### config.mk
export PLATFORM = asap7
export DESIGN_NAME = data_mem_initiator
export DESIGN_NICKNAME = d
export VERILOG_FILES = /design/src/rtl/data_mem_initiator.sv
export SDC_FILE = /design/constraint.sdc
export NUM_CORES = 1
export LEC_CHECK = 0
export ABC_CLOCK_PERIOD_IN_PS = 540
export BUFFER_PORTS_ARGS = -buffer_cell BUFx2_ASAP7_75t_R
export CAP_MARGIN = 20
export CORE_ASPECT_RATIO = 0.8
export CORE_UTILIZATION = 52
export CORNER = BC
export DETAILED_ROUTE_END_ITERATION = 8
export PLACE_DENSITY = 0.82
export SLEW_MARGIN = 5
export SYNTH_ARGS = -nofsm -noshare
export SYNTH_HDL_FRONTEND = slang
export SYNTH_SLANG_ARGS = --single-unit
### constraint.sdc
# times in ps, capacitances in fF
create_clock -name clk_i -period 540 [get_ports clk_i]
set_clock_uncertainty 20 [all_clocks]
set_input_delay 108 -clock clk_i [delete_from_list [all_inputs] [get_ports clk_i]]
set_output_delay 108 -clock clk_i [all_outputs]
set_load 10 [all_outputs]
### src/rtl/data_mem_initiator.sv
// Load/store initiator between the pipeline and a fixed-latency data memory.
// Each accepted request is checked for alignment and range, then either aborted or held on the memory port.
module data_mem_initiator #(
    parameter int unsigned MEM_LATENCY = 2,
    parameter int unsigned DEPTH_WORDS = 256
) (
    input  logic        clk_i,
    input  logic        rst_i,
    input  logic        req_valid_i,
    input  logic        req_write_i,
    input  logic [31:0] req_addr_i,
    input  logic [31:0] req_wdata_i,
    output logic        req_ready_o,
    output logic        resp_valid_o,
    output logic [31:0] resp_rdata_o,
    output logic        misalign_o,
    output logic        oob_o,
    output logic        stall_o,
    output logic [31:0] mem_addr_o,
    output logic [31:0] mem_wdata_o,
    output logic        mem_write_o,
    output logic        mem_read_o,
    input  logic [31:0] mem_rdata_i
);

    typedef enum logic [1:0] {
        IDLE   = 2'b00,
        ACCESS = 2'b01,
        RESP   = 2'b10
    } state_t;

    state_t      state_r, state_s;
    logic [3:0]  cnt_r, cnt_s;
    logic        write_r, write_s;
    logic [29:0] idx_r, idx_s;
    logic [31:0] wdata_r, wdata_s;
    logic [31:0] rdata_r, rdata_s;
    logic        misalign_r, misalign_s;
    logic        oob_r, oob_s;
    logic        handshake_s;
    logic        req_misalign_s;
    logic        req_oob_s;

    function automatic logic addr_misaligned(input logic [1:0] lsb);
        return (lsb != 2'b00);
    endfunction

    function automatic logic word_out_of_range(input logic [29:0] idx);
        logic [31:0] idx32;
        idx32 = {2'b00, idx};
        return (idx32 >= 32'(DEPTH_WORDS));
    endfunction

    assign handshake_s    = req_valid_i & (state_r == IDLE);
    // Misalignment wins, so at most one error flag is ever raised.
    assign req_misalign_s = addr_misaligned(req_addr_i[1:0]);
    assign req_oob_s      = ~req_misalign_s & word_out_of_range(req_addr_i[31:2]);

    // State and latched-request registers.
    always_ff @(posedge clk_i or posedge rst_i) begin
        if (rst_i) begin
            state_r    <= IDLE;
            cnt_r      <= 4'd0;
            write_r    <= 1'b0;
            idx_r      <= 30'd0;
            wdata_r    <= 32'd0;
            rdata_r    <= 32'd0;
            misalign_r <= 1'b0;
            oob_r      <= 1'b0;
        end else begin
            state_r    <= state_s;
            cnt_r      <= cnt_s;
            write_r    <= write_s;
            idx_r      <= idx_s;
            wdata_r    <= wdata_s;
            rdata_r    <= rdata_s;
            misalign_r <= misalign_s;
            oob_r      <= oob_s;
        end
    end

    // Next-state logic and request capture.
    always_comb begin
        state_s    = state_r;
        cnt_s      = cnt_r;
        write_s    = write_r;
        idx_s      = idx_r;
        wdata_s    = wdata_r;
        rdata_s    = rdata_r;
        misalign_s = misalign_r;
        oob_s      = oob_r;
        case (state_r)
            IDLE: begin
                if (handshake_s) begin
                    write_s    = req_write_i;
                    idx_s      = req_addr_i[31:2];
                    wdata_s    = req_wdata_i;
                    rdata_s    = 32'd0;
                    misalign_s = req_misalign_s;
                    oob_s      = req_oob_s;
                    if (req_misalign_s | req_oob_s) begin
                        state_s = RESP;
                        cnt_s   = 4'd0;
                    end else begin
                        state_s = ACCESS;
                        cnt_s   = 4'(MEM_LATENCY - 1);
                    end
                end else begin
                    state_s = IDLE;
                end
            end
            ACCESS: begin
                // Memory data is combinational on the address; sample it in the last held cycle.
                if (cnt_r == 4'd0) begin
                    rdata_s = write_r ? 32'd0 : mem_rdata_i;
                    state_s = RESP;
                end else begin
                    cnt_s = cnt_r - 4'd1;
                end
            end
            RESP: begin
                state_s    = IDLE;
                rdata_s    = 32'd0;
                misalign_s = 1'b0;
                oob_s      = 1'b0;
            end
            default: begin
                state_s = IDLE;
                cnt_s   = 4'd0;
            end
        endcase
    end

    // Output decode; every output is a function of flops except the stall look-ahead on req_valid_i.
    always_comb begin
        req_ready_o  = (state_r == IDLE);
        resp_valid_o = (state_r == RESP);
        stall_o      = 1'b0;
        mem_read_o   = 1'b0;
        mem_write_o  = 1'b0;
        mem_addr_o   = 32'd0;
        mem_wdata_o  = 32'd0;
        resp_rdata_o = 32'd0;
        misalign_o   = 1'b0;
        oob_o        = 1'b0;
        if (state_r == ACCESS) begin
            stall_o     = 1'b1;
            mem_read_o  = ~write_r;
            mem_write_o = write_r;
            mem_addr_o  = {2'b00, idx_r};
            mem_wdata_o = write_r ? wdata_r : 32'd0;
        end else begin
            stall_o = (state_r == IDLE) & req_valid_i & ~rst_i;
        end
        if (state_r == RESP) begin
            resp_rdata_o = rdata_r;
            misalign_o   = misalign_r;
            oob_o        = oob_r;
        end else begin
            resp_rdata_o = 32'd0;
        end
    end

endmodule

### asap7_excerpts/config.mk
# Excerpt of asap7/config.mk
# The design's config.mk overrides what is set with ?=.
export DONT_USE_CELLS          = *x1p*_ASAP7* *xp*_ASAP7*
export DONT_USE_CELLS          += SDF* ICG*
export MIN_ROUTING_LAYER       ?= M2
export MIN_CLK_ROUTING_LAYER   ?= M4
export MAX_ROUTING_LAYER       ?= M7
### asap7_excerpts/tech.lef
# Excerpt of asap7/lef/asap7_tech_1x_201209.lef
LAYER M2
  TYPE ROUTING ;
  DIRECTION HORIZONTAL ;
  WIDTH 0.018 ;
  PITCH 0.045 0.036 ;
END M2
LAYER M3
  TYPE ROUTING ;
  DIRECTION VERTICAL ;
  PITCH 0.036 ;
  WIDTH 0.018 ;
END M3
LAYER M4
  TYPE ROUTING ;
  DIRECTION HORIZONTAL ;
  PITCH 0.048 ;
  WIDTH 0.024 ;
END M4
LAYER M5
  TYPE ROUTING ;
  DIRECTION VERTICAL ;
  PITCH 0.048 ;
  WIDTH 0.024 ;
END M5
LAYER M6
  TYPE ROUTING ;
  DIRECTION HORIZONTAL ;
  PITCH 0.064 ;
  WIDTH 0.032 ;
END M6
LAYER M7
  TYPE ROUTING ;
  DIRECTION VERTICAL ;
  PITCH 0.064 ;
  WIDTH 0.032 ;
  TYPE ROUTING ;
  DIRECTION VERTICAL ;
END M7
# Excerpt of asap7/lef/asap7sc7p5t_28_R_1x_220121a.lef
SITE asap7sc7p5t
  CLASS CORE ;
  SIZE 0.054 BY 0.270 ;
END asap7sc7p5t
### asap7_excerpts/setRC.tcl
# Excerpt of asap7/setRC.tcl
# Resistance in kohm and capacitance in fF, per um of wire. Final timing uses extracted values instead.
set_layer_rc -layer M2 -resistance 4.62311E-02 -capacitance 1.84542E-01
set_layer_rc -layer M3 -resistance 3.63251E-02 -capacitance 1.53955E-01
set_layer_rc -layer M4 -resistance 2.03083E-02 -capacitance 1.89434E-01
set_layer_rc -layer M5 -resistance 1.93005E-02 -capacitance 1.71593E-01
set_layer_rc -layer M6 -resistance 1.18619E-02 -capacitance 1.76146E-01
set_layer_rc -layer M7 -resistance 1.25311E-02 -capacitance 1.47030E-01
set_wire_rc -signal -resistance 3.23151E-02 -capacitance 1.73323E-01
set_wire_rc -clock -resistance 5.13971E-02 -capacitance 1.44549E-01
### asap7_excerpts/cells.lib
/* Parts of the Liberty data used for synthesis and timing (excerpt, values as in the source).
   Cells: for some kinds of gate, the type with the most instances after synthesis (run 1). It also
   covers part of the worst setup path after layout (run 1). Delay tables are given for some arcs of
   that path. Units and nominal conditions, the same in each file, are given once. Other cells,
   attributes and tables are omitted. */
/* asap7/lib/NLDM/asap7sc7p5t_INVBUF_RVT_FF_nldm_220122.lib.gz */
library (asap7sc7p5t_INVBUF_RVT_FF_nldm_211120) {
  delay_model : table_lookup;
  capacitive_load_unit (1,ff);
  leakage_power_unit : "1pW";
  time_unit : "1ps";
  voltage_unit : "1V";
  input_threshold_pct_fall : 50;
  input_threshold_pct_rise : 50;
  nom_temperature : 0;
  nom_voltage : 0.77;
  output_threshold_pct_fall : 50;
  output_threshold_pct_rise : 50;
  slew_lower_threshold_pct_fall : 10;
  slew_lower_threshold_pct_rise : 10;
  slew_upper_threshold_pct_fall : 90;
  slew_upper_threshold_pct_rise : 90;
  operating_conditions (PVT_0P77V_0C) {
    process : 1;
    temperature : 0;
    voltage : 0.77;
  }
  lu_table_template (delay_template_7x7_x1) {
    variable_1 : input_net_transition;
    variable_2 : total_output_net_capacitance;
  }
  cell (BUFx2_ASAP7_75t_R) {
    area : 0.0729;
    pin (Y) {
      direction : output;
      function : "A";
      timing () {
        related_pin : "A";
        timing_sense : positive_unate;
        timing_type : combinational;
        cell_rise (delay_template_7x7_x1) {
          index_1 ("5, 10, 20, 40, 80, 160, 320");
          index_2 ("1.44, 2.88, 5.76, 11.52, 23.04, 46.08, 92.16");
          values ( \
            "12.833, 15.1458, 19.2469, 27.0069, 42.2618, 72.6543, 133.354", \
            "14.375, 16.6819, 20.7855, 28.5441, 43.7948, 74.1835, 134.892", \
            "17.1077, 19.4002, 23.4934, 31.2509, 46.5124, 76.8973, 137.61", \
            "20.8177, 23.184, 27.2907, 35.1222, 50.3904, 80.7705, 141.482", \
            "25.6039, 28.1015, 32.3042, 40.0777, 55.4388, 85.8452, 146.558", \
            "31.6728, 34.398, 38.8072, 46.5747, 61.8341, 92.0182, 152.527", \
            "38.4882, 41.6179, 46.4592, 54.3858, 69.8277, 100.137, 160.306" \
          );
        }
      }
    }
    pin (A) {
      direction : input;
      capacitance : 0.577042;
      rise_capacitance : 0.577042;
      fall_capacitance : 0.576706;
    }
  }
}
/* asap7/lib/NLDM/asap7sc7p5t_OA_RVT_FF_nldm_211120.lib.gz */
library (asap7sc7p5t_OA_RVT_FF_nldm_211120) {
  cell (OA21x2_ASAP7_75t_R) {
    area : 0.10206;
    leakage_power () {
      value : 118.393;
    }
    pin (Y) {
      direction : output;
      function : "(A1 * B) + (A2 * B)";
    }
    pin (A1) {
      direction : input;
      capacitance : 0.618357;
      rise_capacitance : 0.61012;
      fall_capacitance : 0.618357;
    }
    pin (A2) {
      direction : input;
      capacitance : 0.64849;
      rise_capacitance : 0.64849;
      fall_capacitance : 0.648421;
    }
    pin (B) {
      direction : input;
      capacitance : 0.636321;
      rise_capacitance : 0.636321;
      fall_capacitance : 0.629252;
    }
  }
}
/* asap7/lib/NLDM/asap7sc7p5t_SIMPLE_RVT_FF_nldm_211120.lib.gz */
library (asap7sc7p5t_SIMPLE_RVT_FF_nldm_250407) {
  lu_table_template (delay_template_7x7) {
    variable_1 : input_net_transition;
    variable_2 : total_output_net_capacitance;
  }
  cell (NAND2x1_ASAP7_75t_R) {
    area : 0.08748;
    cell_leakage_power : 73.0228;
    leakage_power () {
      value : 73.0228;
    }
    pin (Y) {
      direction : output;
      function : "(!A) + (!B)";
    }
    pin (A) {
      direction : input;
      capacitance : 1.07898;
      rise_capacitance : 1.07898;
      fall_capacitance : 1.04531;
    }
    pin (B) {
      direction : input;
      capacitance : 1.08055;
      rise_capacitance : 1.07894;
      fall_capacitance : 1.08055;
    }
  }
  cell (NOR2x1_ASAP7_75t_R) {
    area : 0.08748;
    pin (Y) {
      direction : output;
      function : "(!A * !B)";
      timing () {
        related_pin : "B";
        timing_sense : negative_unate;
        timing_type : combinational;
        cell_rise (delay_template_7x7) {
          index_1 ("5, 10, 20, 40, 80, 160, 320");
          index_2 ("0.72, 1.44, 2.88, 5.76, 11.52, 23.04, 46.08");
          values ( \
            "5.97304, 7.93538, 11.7201, 19.1487, 33.8854, 63.3077, 122.093", \
            "7.35075, 9.4301, 13.2457, 20.7021, 35.4657, 64.9064, 123.721", \
            "9.11875, 11.9025, 16.3684, 23.8618, 38.6546, 68.128, 126.977", \
            "11.4874, 15.1058, 20.9371, 30.0901, 45.1159, 74.5354, 133.43", \
            "14.5919, 19.3293, 27.0275, 39.0425, 57.5385, 87.6138, 146.398", \
            "18.7822, 24.9336, 34.8863, 50.7146, 75.1764, 112.421, 172.605", \
            "24.3169, 32.3296, 45.2711, 65.9873, 98.0907, 147.468, 222.148" \
          );
        }
      }
    }
    pin (A) {
      direction : input;
      capacitance : 1.08944;
      rise_capacitance : 1.05275;
      fall_capacitance : 1.08944;
    }
    pin (B) {
      direction : input;
      capacitance : 1.10419;
      rise_capacitance : 1.10419;
      fall_capacitance : 1.10223;
    }
  }
  cell (OR3x1_ASAP7_75t_R) {
    area : 0.08748;
    pin (Y) {
      direction : output;
      function : "(A) + (B) + (C)";
      timing () {
        related_pin : "C";
        timing_sense : positive_unate;
        timing_type : combinational;
        cell_fall (delay_template_7x7) {
          index_1 ("5, 10, 20, 40, 80, 160, 320");
          index_2 ("0.72, 1.44, 2.88, 5.76, 11.52, 23.04, 46.08");
          values ( \
            "19.7481, 22.3152, 26.5745, 33.9556, 47.627, 74.3527, 127.546", \
            "20.6325, 23.1986, 27.4568, 34.8433, 48.5186, 75.2448, 128.466", \
            "22.3352, 24.8895, 29.1497, 36.5426, 50.231, 76.9363, 130.167", \
            "24.8863, 27.5249, 31.9081, 39.4055, 53.1461, 79.8719, 133.097", \
            "28.8688, 31.6153, 36.1276, 43.787, 57.6517, 84.5071, 137.781", \
            "35.5537, 38.5003, 43.2339, 51.0964, 65.1403, 92.0723, 145.468", \
            "46.9844, 50.262, 55.4162, 63.687, 78.1133, 105.19, 158.615" \
          );
        }
      }
    }
    pin (A) {
      direction : input;
      capacitance : 0.653695;
      rise_capacitance : 0.653695;
      fall_capacitance : 0.652467;
    }
    pin (B) {
      direction : input;
      capacitance : 0.613187;
      rise_capacitance : 0.60146;
      fall_capacitance : 0.613187;
    }
    pin (C) {
      direction : input;
      capacitance : 0.646268;
      rise_capacitance : 0.633163;
      fall_capacitance : 0.646268;
    }
  }
}
/* asap7/lib/NLDM/asap7sc7p5t_SEQ_RVT_FF_nldm_220123.lib */
library (asap7sc7p5t_SEQ_RVT_FF_nldm_220123) {
  cell (DFFASRHQNx1_ASAP7_75t_R) {
    area : 0.37908;
    leakage_power () {
      value : 190.671;
    }
    pin (QN) {
      direction : output;
      function : "IQN";
    }
    pin (CLK) {
      direction : input;
      capacitance : 0.503152;
      rise_capacitance : 0.503152;
      fall_capacitance : 0.502958;
    }
    pin (D) {
      direction : input;
      capacitance : 0.623429;
      rise_capacitance : 0.623429;
      fall_capacitance : 0.620511;
    }
    pin (RESETN) {
      direction : input;
      capacitance : 0.802909;
      rise_capacitance : 0.802909;
      fall_capacitance : 0.800303;
    }
    pin (SETN) {
      direction : input;
      capacitance : 1.16446;
      rise_capacitance : 1.16211;
      fall_capacitance : 1.16446;
    }
    ff (IQN,IQNN) {
      clear : "!SETN";
      clocked_on : "CLK";
      next_state : "!D";
      preset : "!RESETN";
    }
  }
}
======== The excerpt's cells in the synthesized netlist (run 1) ========
cells by type
  cell type         number  area (um^2)
  DFFASRHQNx1       103     39.045
  NAND2x1           67      5.861
  OA21x2            66      6.736
  NOR2x1            66      5.774
  BUFx2             28      2.041
  OR3x1             2       0.175
  other types (19)  190     16.330
  total             522     75.962

======== Slew, load and delay along the final worst setup path (run 1) ========
Extracted parasitics: loads include the wires, and delays are computed at the effective capacitance, not at the whole load.
launch
  kind .................................... flip-flop to output port
  launch clock arrival .................... 48.3 ps
arcs
  cell type    timing arc  edges       wire delay to the input (ps)  input transition (ps)  output load (fF)  arc delay (ps)  arrival at the output (ps)
  DFFASRHQNx1  CLK->QN     rise->rise  0.0                           21.0                   0.79              41.7            90.0
  BUFx3        A->Y        rise->rise  0.1                           13.6                   30.49             37.6            127.7
  INVx2        A->Y        rise->fall  8.0                           72.6                   1.42              10.4            146.1
  OR3x1        C->Y        fall->fall  0.1                           15.1                   17.27             60.7            206.9
  BUFx3        A->Y        fall->fall  1.3                           95.3                   23.49             48.1            256.4
  NOR2x1       B->Y        fall->rise  3.3                           46.9                   0.68              11.8            271.5
  BUFx2        A->Y        rise->rise  0.1                           15.2                   10.13             27.6            299.2
at the end point
  arrival time ............................ 300.0 ps
  data required time ...................... 412.0 ps
  setup slack ............................. 112.0 ps

==> reports/qor_table.md, run 1 <==
| Metric | Reported | Unit |
|:---|:---|:---|
| Count of maximum capacitance violations | 0 | - |
| Post-synth ARST share | 1.000 | - |
| CTS tree | done | - |
| Sequential cell area fraction in the yosys report | 0.5140 | - |
| Top-area cell type share of the netlist area | 0.5140 | - |
| Gate family responsible for the most delay along the worst path | buffers and inverters | - |
| Clock network latency to the later pin of the worst-skew pair | 49 | ps |
| # rows | 39 | - |
| Count of buffers from port buffering | 200 | - |
| Final cell count without fillers | 883 | - |
| Number of warnings printed during yosys synthesis | 1 | - |
| Drt wl/cell | 1.966 | um |
| Die height | 12.81 | um |
| Final core utilization | 0.6824 | - |
| First-pass GRT wire length | 2730 | um |
| Power per cell area | 5620 | mW/mm2 |
| Worst-case headroom to the max-slew limit | 0.2719 | - |
| Overall Global Routing Usage | 0.1050 | - |
| Accumulated negative setup slack | 0 | ps |
| Startpoint of the worst hold path | misalign_r | - |
| Setup Buffers After CTS | 0 | - |
| Min-Delay Path Class | reg -> reg | - |
| Cts-stage hold buffer count | 0 | - |
| Clock buffer depth | 2 | - |
| Clock transition at the register clock pins on the worst setup and hold paths after CTS | 21 | ps |
| Post-detailed-route count of antenna-violating nets | 0 | - |
| Post-route clock period utilization | 0.7926 | - |
| Pin count of the biggest net entering global routing | 104 | - |
| Number of storage elements in the synthesis netlist | 103 | - |
| Total routed wirelength | 1736 | um |
| Starting DRC count in detailed routing | 242 | - |
| Netlist Area Pre-Place | 75.96 | um2 |
| Outcome | complete, no violations | - |
| Worst IR drop on VDD | 2.381 | mV |
| Net count of the finished layout | 900 | - |
| Count of H-tree levels built during CTS | 3 | - |
| Top-level I/O count | 203 | - |
| Cell occurring most often along the worst timing path | BUFx3_ASAP7_75t_R | - |
| Most frequently used flop master after synthesis | DFFASRHQNx1_ASAP7_75t_R | - |
| Setup Viol. Count Final | 0 | - |
| Overall via count from detail_route | 6,023 | - |
| Unrepaired setup endpoints after global routing | false | - |
| Total length of routed M4 wires | 227 | um |
| CP startpoint kind | flop | - |
| Cells along the critical path | BUFx3 -> INVx2 -> OR3x1 -> BUFx3 -> NOR2x1 -> BUFx2 | - |
| Worst Path Required | 412 | ps |
| Final instance area | 96.62 | um2 |
| WL M2 | 575 | um |
| Number of iterations in the first detailed-routing pass | 4 | - |
| Count of pins over their slew limit | 0 | - |
| Final HPWL from detailed placement | 1269 | um |
| Signal arrival time at the worst endpoint | 300 | ps |
| Highest-delay cell along the critical path | OR3x1_ASAP7_75t_R | - |
| Static power due to leakage | 47.18 | nW |
| Largest area contributor in the netlist | DFFASRHQNx1_ASAP7_75t_R | - |
| Total chip power | 543.0 | uW |
| Critical path origin | state_r[1] | - |
| Die area | 198.7 | um2 |
| Distinct cell type count of the synthesized netlist | 25 | - |
| Cell at the root of the clock tree | BUFx4_ASAP7_75t_R | - |
| GRT Residual Overflow | 0 | - |
| Horizontal die dimension | 15.51 | um |
| Fraction of final layout cells sized beyond drive strength 1 | 0.3814 | - |
| Residual DRC | 0 | - |
| Mean area per synthesized cell | 0.1455 | um2 |
| Total of cells resized after clock tree synthesis | 0 | - |
| Initial Util | 0.5365 | - |
| Gp weighted congestion | 0.5669 | - |
| Number of global-route vias before repair | 5,708 | - |
| Area growth from synthesis to layout | 27.20 | % |
| Diodes inserted | 0 | - |
| Number of failing hold endpoints at the final stage | 0 | - |
| Max Clock Freq | 2336 | MHz |
| TritonCTS buffer count | 9 | - |
| Placed Area | 94.77 | um2 |
| Crit-path max cell delay | 61 | ps |
| Via density | 6.821 | - |
| Final period demand of the worst path | 428.0 | ps |
| Worst R2R Start | state_r[0] | - |
| Area contributors post-synth | DFFASRHQNx1_ASAP7_75t_R, OA21x2_ASAP7_75t_R, NAND2x1_ASAP7_75t_R | - |
| Buffers plus inverters on the worst setup path | 4 | - |
| Detail Route M3 WL | 804 | um |
| TritonCTS sink count | 103 | - |
| Critical path peak fanout | 42 | - |
| Cells after DPL | 867 | - |
| Area inside the core boundary | 141.6 | um2 |
| Mapped Cells | 522 | - |
| Sort of element at the end of the critical path | output pin | - |
| Critical path start-end classification | reg -> out | - |
| Slew at the pin with the worst max-slew slack | 233.0 | ps |
==> worst reg2reg max path, stage delays in order, from the launching register on <==
cell                     delay (ps)
DFFASRHQNx1_ASAP7_75t_R          45
BUFx3_ASAP7_75t_R                38
AND2x2_ASAP7_75t_R               38
NAND2x2_ASAP7_75t_R              47
BUFx6f_ASAP7_75t_R               50
OA21x2_ASAP7_75t_R               58
==> cells in the final DEF (no fill, tap or decap), types with 9 or more instances in the layout <==
master	netlist	routed
DFFASRHQNx1_ASAP7_75t_R	103	103
AO21x1_ASAP7_75t_R	29	29
TIEHIx1_ASAP7_75t_R	1	103
AND3x1_ASAP7_75t_R	37	37
NOR2x1_ASAP7_75t_R	66	66
INVx1_ASAP7_75t_R	42	41
BUFx4_ASAP7_75t_R	0	9
BUFx2_ASAP7_75t_R	28	201
AND5x1_ASAP7_75t_R	32	32
OA21x2_ASAP7_75t_R	66	66
NAND2x1_ASAP7_75t_R	67	66
==> cell type report <==
class	count	area [um2]
Timing Repair Buffer	211	15.80
Tie cell	105	4.593
Multi-Input combinational cell	327	31.14
Sequential cell	103	39.05
Fill cell	748	44.96
Inverter	43	1.910
Clock inverter	3	0.2770
Clock buffer	13	1.575
Tap cell	78	2.274
==> power breakdown <==
part | leakage (nW) | internal [mW] | switching (mW)
Clock | 1.47 | 0.0752 | 0.0945
Sequential | 11.7 | 0.244 | 0.0221
Combinational | 34.0 | 0.0505 | 0.0562
==> metal layers <==
metal | up-vias | global-route usage | share of wire
M1 | 2201 | - | -
M2 | 3165 | 0.2381 | 0.33
M3 | 524 | 0.1950 | 0.46
M4 | 133 | 0.03892 | 0.13
M5 | 0 | 0.04966 | 0.074
M6 | 0 | 0 | 0
M7 | - | 0 | 0
==> cells in the mapped netlist (5+ instances only) <==
cell	instances
NOR2x1_ASAP7_75t_R	66
AND5x1_ASAP7_75t_R	32
BUFx2_ASAP7_75t_R	28
AO21x2_ASAP7_75t_R	6
AND3x1_ASAP7_75t_R	37
OR4x1_ASAP7_75t_R	8
NAND2x1_ASAP7_75t_R	67
OA21x2_ASAP7_75t_R	66
BUFx3_ASAP7_75t_R	14
INVx1_ASAP7_75t_R	42
AO21x1_ASAP7_75t_R	29
BUFx4f_ASAP7_75t_R	5
DFFASRHQNx1_ASAP7_75t_R	103
==> metrics by stage <==
step	worst slack (ps)	hold WS (ps)
floorplan	17.86	18.73
CTS	113.8	20.88
detailed placement	170.1	20.44
global placement	174.0	20.26
finish	112.0	20.79
global route	100.4	22.74
==> kinds of logic after synthesis <==
kind of cell,after synthesis,share of synthesized area
flops,103,0.5140
simple gates,217,0.2641
other cells,2,0.001152
buf+inv,90,0.07562
compound gates,110,0.1451
==> state kept, by name, summed over array words and instances (netlist names) <==
signal	count
rdata_r	32
wdata_r	32
idx_r	30
cnt_r	4
state_r	2
misalign_r	1
oob_r	1
write_r	1
==> worst paths after layout <==
check / end / cells past startpoint / slack, ps
hold reg to reg: misalign_r / 1 / 21
hold / removal: misalign_r / 1 / 21
setup / recovery: mem_wdata_o[19] / 6 / 112
setup reg to reg: wdata_r[15] / 5 / 231
min in group asynchronous: rdata_r[12] / 3 / 58
max in group asynchronous: rdata_r[8] / 3 / 360
Power figures use the tool's default switching activity.
==> inputs of run 2 (changes only) <==
--- a/config.mk
+++ b/config.mk
@@ -5,14 +5,15 @@
 export SDC_FILE = /design/constraint.sdc
 export NUM_CORES = 1
 export LEC_CHECK = 0
-export ABC_CLOCK_PERIOD_IN_PS = 540
+export ABC_AREA = 1
+export ABC_CLOCK_PERIOD_IN_PS = 380
 export BUFFER_PORTS_ARGS = -buffer_cell BUFx2_ASAP7_75t_R
 export CAP_MARGIN = 20
 export CORE_ASPECT_RATIO = 0.8
-export CORE_UTILIZATION = 52
+export CORE_UTILIZATION = 48
 export CORNER = BC
 export DETAILED_ROUTE_END_ITERATION = 8
-export PLACE_DENSITY = 0.82
+export PLACE_DENSITY = 0.79
 export SLEW_MARGIN = 5
 export SYNTH_ARGS = -nofsm -noshare
 export SYNTH_HDL_FRONTEND = slang
==> constraint.sdc (replaced) <==
# times in ps, capacitances in fF
create_clock -name clk_i -period 380 [get_ports clk_i]
set_clock_uncertainty 20 [all_clocks]
set_input_delay 76 -clock clk_i [delete_from_list [all_inputs] [get_ports clk_i]]
set_output_delay 76 -clock clk_i [all_outputs]
set_load 10 [all_outputs]
==> run 2 against run 1 <==
Against the previous run:
- power grew 44%
- global-route usage down 0.91 points
- sequential power rose by 35%
- sequential share of layout area fell by 2.0 points
- critical path depth down 2
- worst hold slack worse by 4.3 ps
- largest power group unchanged
- highest routed layer unchanged
==> reports/qor_table.md, run 2 <==
| Metric | Reported | Unit | vs previous |
|:---|:---|:---|:---|
| Top-level I/O count | 203 | - | unchanged |
| Die area | 227.0 | um2 | +14% |
| R2R Setup Slk | 61 | ps | -170 ps |
| Area contributors post-synth | DFFASRHQNx1_ASAP7_75t_R, NOR2x1_ASAP7_75t_R, AND3x1_ASAP7_75t_R | - |  |
| Worst-case headroom to the max-slew limit | 0.3431 | - | +0.07119 |
| Cts-stage hold buffer count | 0 | - | unchanged |
| Combinational family with the most area after synthesis | simple AND/OR/NAND/NOR gates | - |  |
| Total routed wirelength | 1760 | um | +1.4% |
| Post-synth ARST share | 1.000 | - | unchanged |
| Post-route clock period utilization | 0.9525 | - |  |
| WL M2 | 655 | um | +14% |
| Area inside the core boundary | 164.7 | um2 | +16% |
| Netlist Area Pre-Place | 81.82 | um2 | +7.7% |
| Clock transition at the register clock pins on the worst setup and hold paths after CTS | 21 | ps | about the same |
| Fraction of final layout cells sized beyond drive strength 1 | 0.2742 | - | -0.1071 |
| Outcome | complete, no violations | - |  |
| Horizontal die dimension | 16.60 | um | +7.0% |
| # rows | 42 | - | +7.7% |
| Accumulated negative setup slack | 0 | ps | unchanged |
| Overall Global Routing Usage | 0.09593 | - | -0.009052 |
| Count of H-tree levels built during CTS | 3 | - | unchanged |
| Via density | 6.237 | - | -8.6% |
| Worst R2R Start | state_r[0] | - |  |
| Most frequent cell after synthesis | NOR2x1_ASAP7_75t_R | - |  |
| Count of maximum capacitance violations | 0 | - | unchanged |
| Power per cell area | 7663 | mW/mm2 | +36% |
| Setup Buffers After CTS | 0 | - | unchanged |
| Clock network latency to the later pin of the worst-skew pair | 49 | ps | about the same |
| Most common cell after layout, fill and taps aside | BUFx2_ASAP7_75t_R | - |  |
| Number of storage elements in the synthesis netlist | 103 | - | unchanged |
| Top Registers | rdata_r (32), wdata_r (32), idx_r (30) | - |  |
| Worst Path Required | 284 | ps | -128 ps |
| Area growth from synthesis to layout | 24.39 | % |  |
| Drt wl/cell | 1.774 | um | -9.8% |
| Cell at the root of the clock tree | BUFx4_ASAP7_75t_R | - |  |
| First-pass GRT wire length | 2811 | um | +3.0% |
| Number of iterations in the first detailed-routing pass | 4 | - | unchanged |
| Static power due to leakage | 49.50 | nW | +4.9% |
| Number of warnings printed during yosys synthesis | 1 | - | unchanged |
| Total length of routed M4 wires | 275 | um | +21% |
| Slew at the pin with the worst max-slew slack | 210.2 | ps | -22.78 ps |
| Critical path origin | state_r[1] | - |  |
| Overall via count from detail_route | 6,187 | - | +2.7% |
| XOR/XNOR Fraction of Synth Area | 0.003920 | - | +0.003920 |
| Adder-cell share of the synthesized area | 0 | - | unchanged |
| Signal arrival time at the worst endpoint | 266 | ps | -34 ps |
| Distinct cell type count of the synthesized netlist | 25 | - | unchanged |
| Critical path peak fanout | 38 | - | -9.5% |
| CTS tree | done | - |  |
| Terminus of the critical flop-to-flop path | rdata_r[14] | - |  |
| Max Clock Freq | 2763 | MHz |  |
| Net count of the finished layout | 1,003 | - | +11% |
| Hold path depth | 2 | - | +1 |
| Number of global-route vias before repair | 5,820 | - | +2.0% |
| Highest-delay cell along the critical path | DFFASRHQNx1_ASAP7_75t_R | - |  |
| Residual DRC | 0 | - | unchanged |
| Filler Cell Count | 953 | - | +27% |
| Critical path start-end classification | reg -> out | - |  |
| Clock buffer depth | 2 | - | unchanged |
| GRT Residual Overflow | 0 | - | unchanged |
| Gp weighted congestion | 0.5505 | - | -2.9% |
| Min-Delay Path Class | in -> reg | - |  |
| Die height | 13.68 | um | +6.8% |
| Final period demand of the worst path | 362.0 | ps |  |
| Mean area per synthesized cell | 0.1299 | um2 | -11% |
| Diodes inserted | 0 | - | unchanged |
| Starting DRC count in detailed routing | 134 | - | -45% |
| Count of buffers from port buffering | 200 | - | unchanged |
| Post-detailed-route count of antenna-violating nets | 0 | - | unchanged |
| Top-area cell type share of the netlist area | 0.4772 | - | -0.03682 |
| Most frequent cells in the layout | BUFx2_ASAP7_75t_R, NOR2x1_ASAP7_75t_R, INVx1_ASAP7_75t_R, DFFASRHQNx1_ASAP7_75t_R, TIEHIx1_ASAP7_75t_R | - |  |
| Worst setup path endpoint | stall_o | - |  |
| Initial Util | 0.4967 | - | -0.03978 |
| Area share of and/or/nand/nor cells after synthesis | 0.2871 | - | +0.02296 |
| Setup Viol. Count Final | 0 | - | unchanged |
| Number of cells traversed by the worst register-to-register path | 4 | - | -1 |
| Number of failing hold endpoints at the final stage | 0 | - | unchanged |
| Most frequently used flop master after synthesis | DFFASRHQNx1_ASAP7_75t_R | - |  |
| Cells along the critical path | BUFx3 -> AND3x4 -> AO21x1 -> BUFx2 | - |  |
| Count of pins over their slew limit | 0 | - | unchanged |
| Mapped Cells | 630 | - | +21% |
| Sequential cell area fraction in the yosys report | 0.4772 | - | -0.03682 |
| Largest area contributor in the netlist | DFFASRHQNx1_ASAP7_75t_R | - |  |
| Total of cells resized after clock tree synthesis | 0 | - | unchanged |
| Fraction of the mapped netlist area in compound gates | 0.1206 | - | -0.02447 |
| TritonCTS buffer count | 9 | - | unchanged |
| Final HPWL from detailed placement | 1267 | um | -0.18% |
| Top cell types by occurrence after synthesis | NOR2x1_ASAP7_75t_R, INVx1_ASAP7_75t_R, DFFASRHQNx1_ASAP7_75t_R | - |  |
| Pin count of the biggest net entering global routing | 104 | - | unchanged |
| Total chip power | 780.0 | uW | +44% |
| Unrepaired setup endpoints after global routing | false | - |  |
| Detail Route M3 WL | 737 | um | -8.3% |
| Worst IR drop on VDD | 2.810 | mV | +18% |
| Crit-path max cell delay | 55 | ps | -5 ps |
| Sort of element at the end of the critical path | output pin | - |  |
| TritonCTS sink count | 103 | - | unchanged |
| CP startpoint kind | flop | - |  |
run 2: changes by cell type in the layout (fill, tap and decap cells not counted), moves of 8 or more:
cell                 previous run  this run
AND3x1_ASAP7_75t_R             37        99
AND5x1_ASAP7_75t_R             32         0
AO21x1_ASAP7_75t_R             29        85
INVx1_ASAP7_75t_R              41       103
NAND2x1_ASAP7_75t_R            66        43
NOR2x1_ASAP7_75t_R             66       111
OA21x2_ASAP7_75t_R             66         0
OR4x1_ASAP7_75t_R               8         0
run 2: layer usage:
layer | GRT usage | up-vias | share of wire
M1 | - | 2392 | -
M2 | 0.2188 | 3212 | 0.37
M3 | 0.1676 | 471 | 0.42
M4 | 0.05840 | 112 | 0.16
M5 | 0.03155 | 0 | 0.052
M6 | 0 | 0 | 0
M7 | 0 | - | 0
run 2: layout make-up:
cell class / instances / area, um2 / area share
clock buffer: 15 / 1.925 / 0.01891
timing repair buffer: 206 / 15.22 / 0.1495
sequential: 103 / 39.05 / 0.3836
inverter: 105 / 4.666 / 0.04584
multi-input combinational: 373 / 33.80 / 0.3320
tap: 84 / 2.449 / 0.02407
clock inverter: 1 / 0.08748 / 0.0008595
tie: 105 / 4.593 / 0.04512
run 2: worst min path at each step:
stage / start / endpoint / slack (ps)
floorplan: cnt_r[2] / cnt_r[2] / 21
global placement: cnt_r[2] / cnt_r[2] / 22
detailed placement: cnt_r[2] / cnt_r[2] / 23
CTS: req_wdata_i[23] / wdata_r[23] / 15
global route: req_addr_i[8] / idx_r[6] / 13
finish: req_addr_i[8] / idx_r[6] / 17
run 2: through the flow:
step / std cells / hold WS (ps) / cell area (um2) / utilization / worst slack, ps
floorplan: 733 / 20.69 / 86.34 / - / 41.16
global placement: 976 / 22.42 / 99.77 / 0.6057 / 71.01
detailed placement: 976 / 22.54 / 99.77 / 0.6057 / 71.17
CTS: 992 / 15.16 / 101.8 / 0.6179 / 21.31
global route: 992 / 13.16 / 101.8 / 0.6179 / 9.492
finish: 992 / 16.54 / 101.8 / 0.6179 / 18.03
run 2: critical path, delay by kind of cell, from the launching register on:
kind | cells | cell delay, ps
and+or+nand+nor | 1 | 49
DFF | 1 | 55
buffers and inverters | 2 | 61
AOI/OAI and AO/OA | 1 | 30
run 2: cell families (layout without fill, tap and decap cells):
kind of cell	Yosys count	count (layout)
AOI/OAI and AO/OA	107	107
and+or+nand+nor	264	264
DFF	103	103
other	2	105
buffers and inverters	152	327
xor gates and xnor gates	2	2
run 2: power breakdown:
group | internal, mW | switching, mW | total [mW]
registers | 0.330 | 0.0275 | 0.358
clock network | 0.127 | 0.130 | 0.256
logic | 0.0686 | 0.0974 | 0.166
total | 0.525 | 0.255 | 0.780
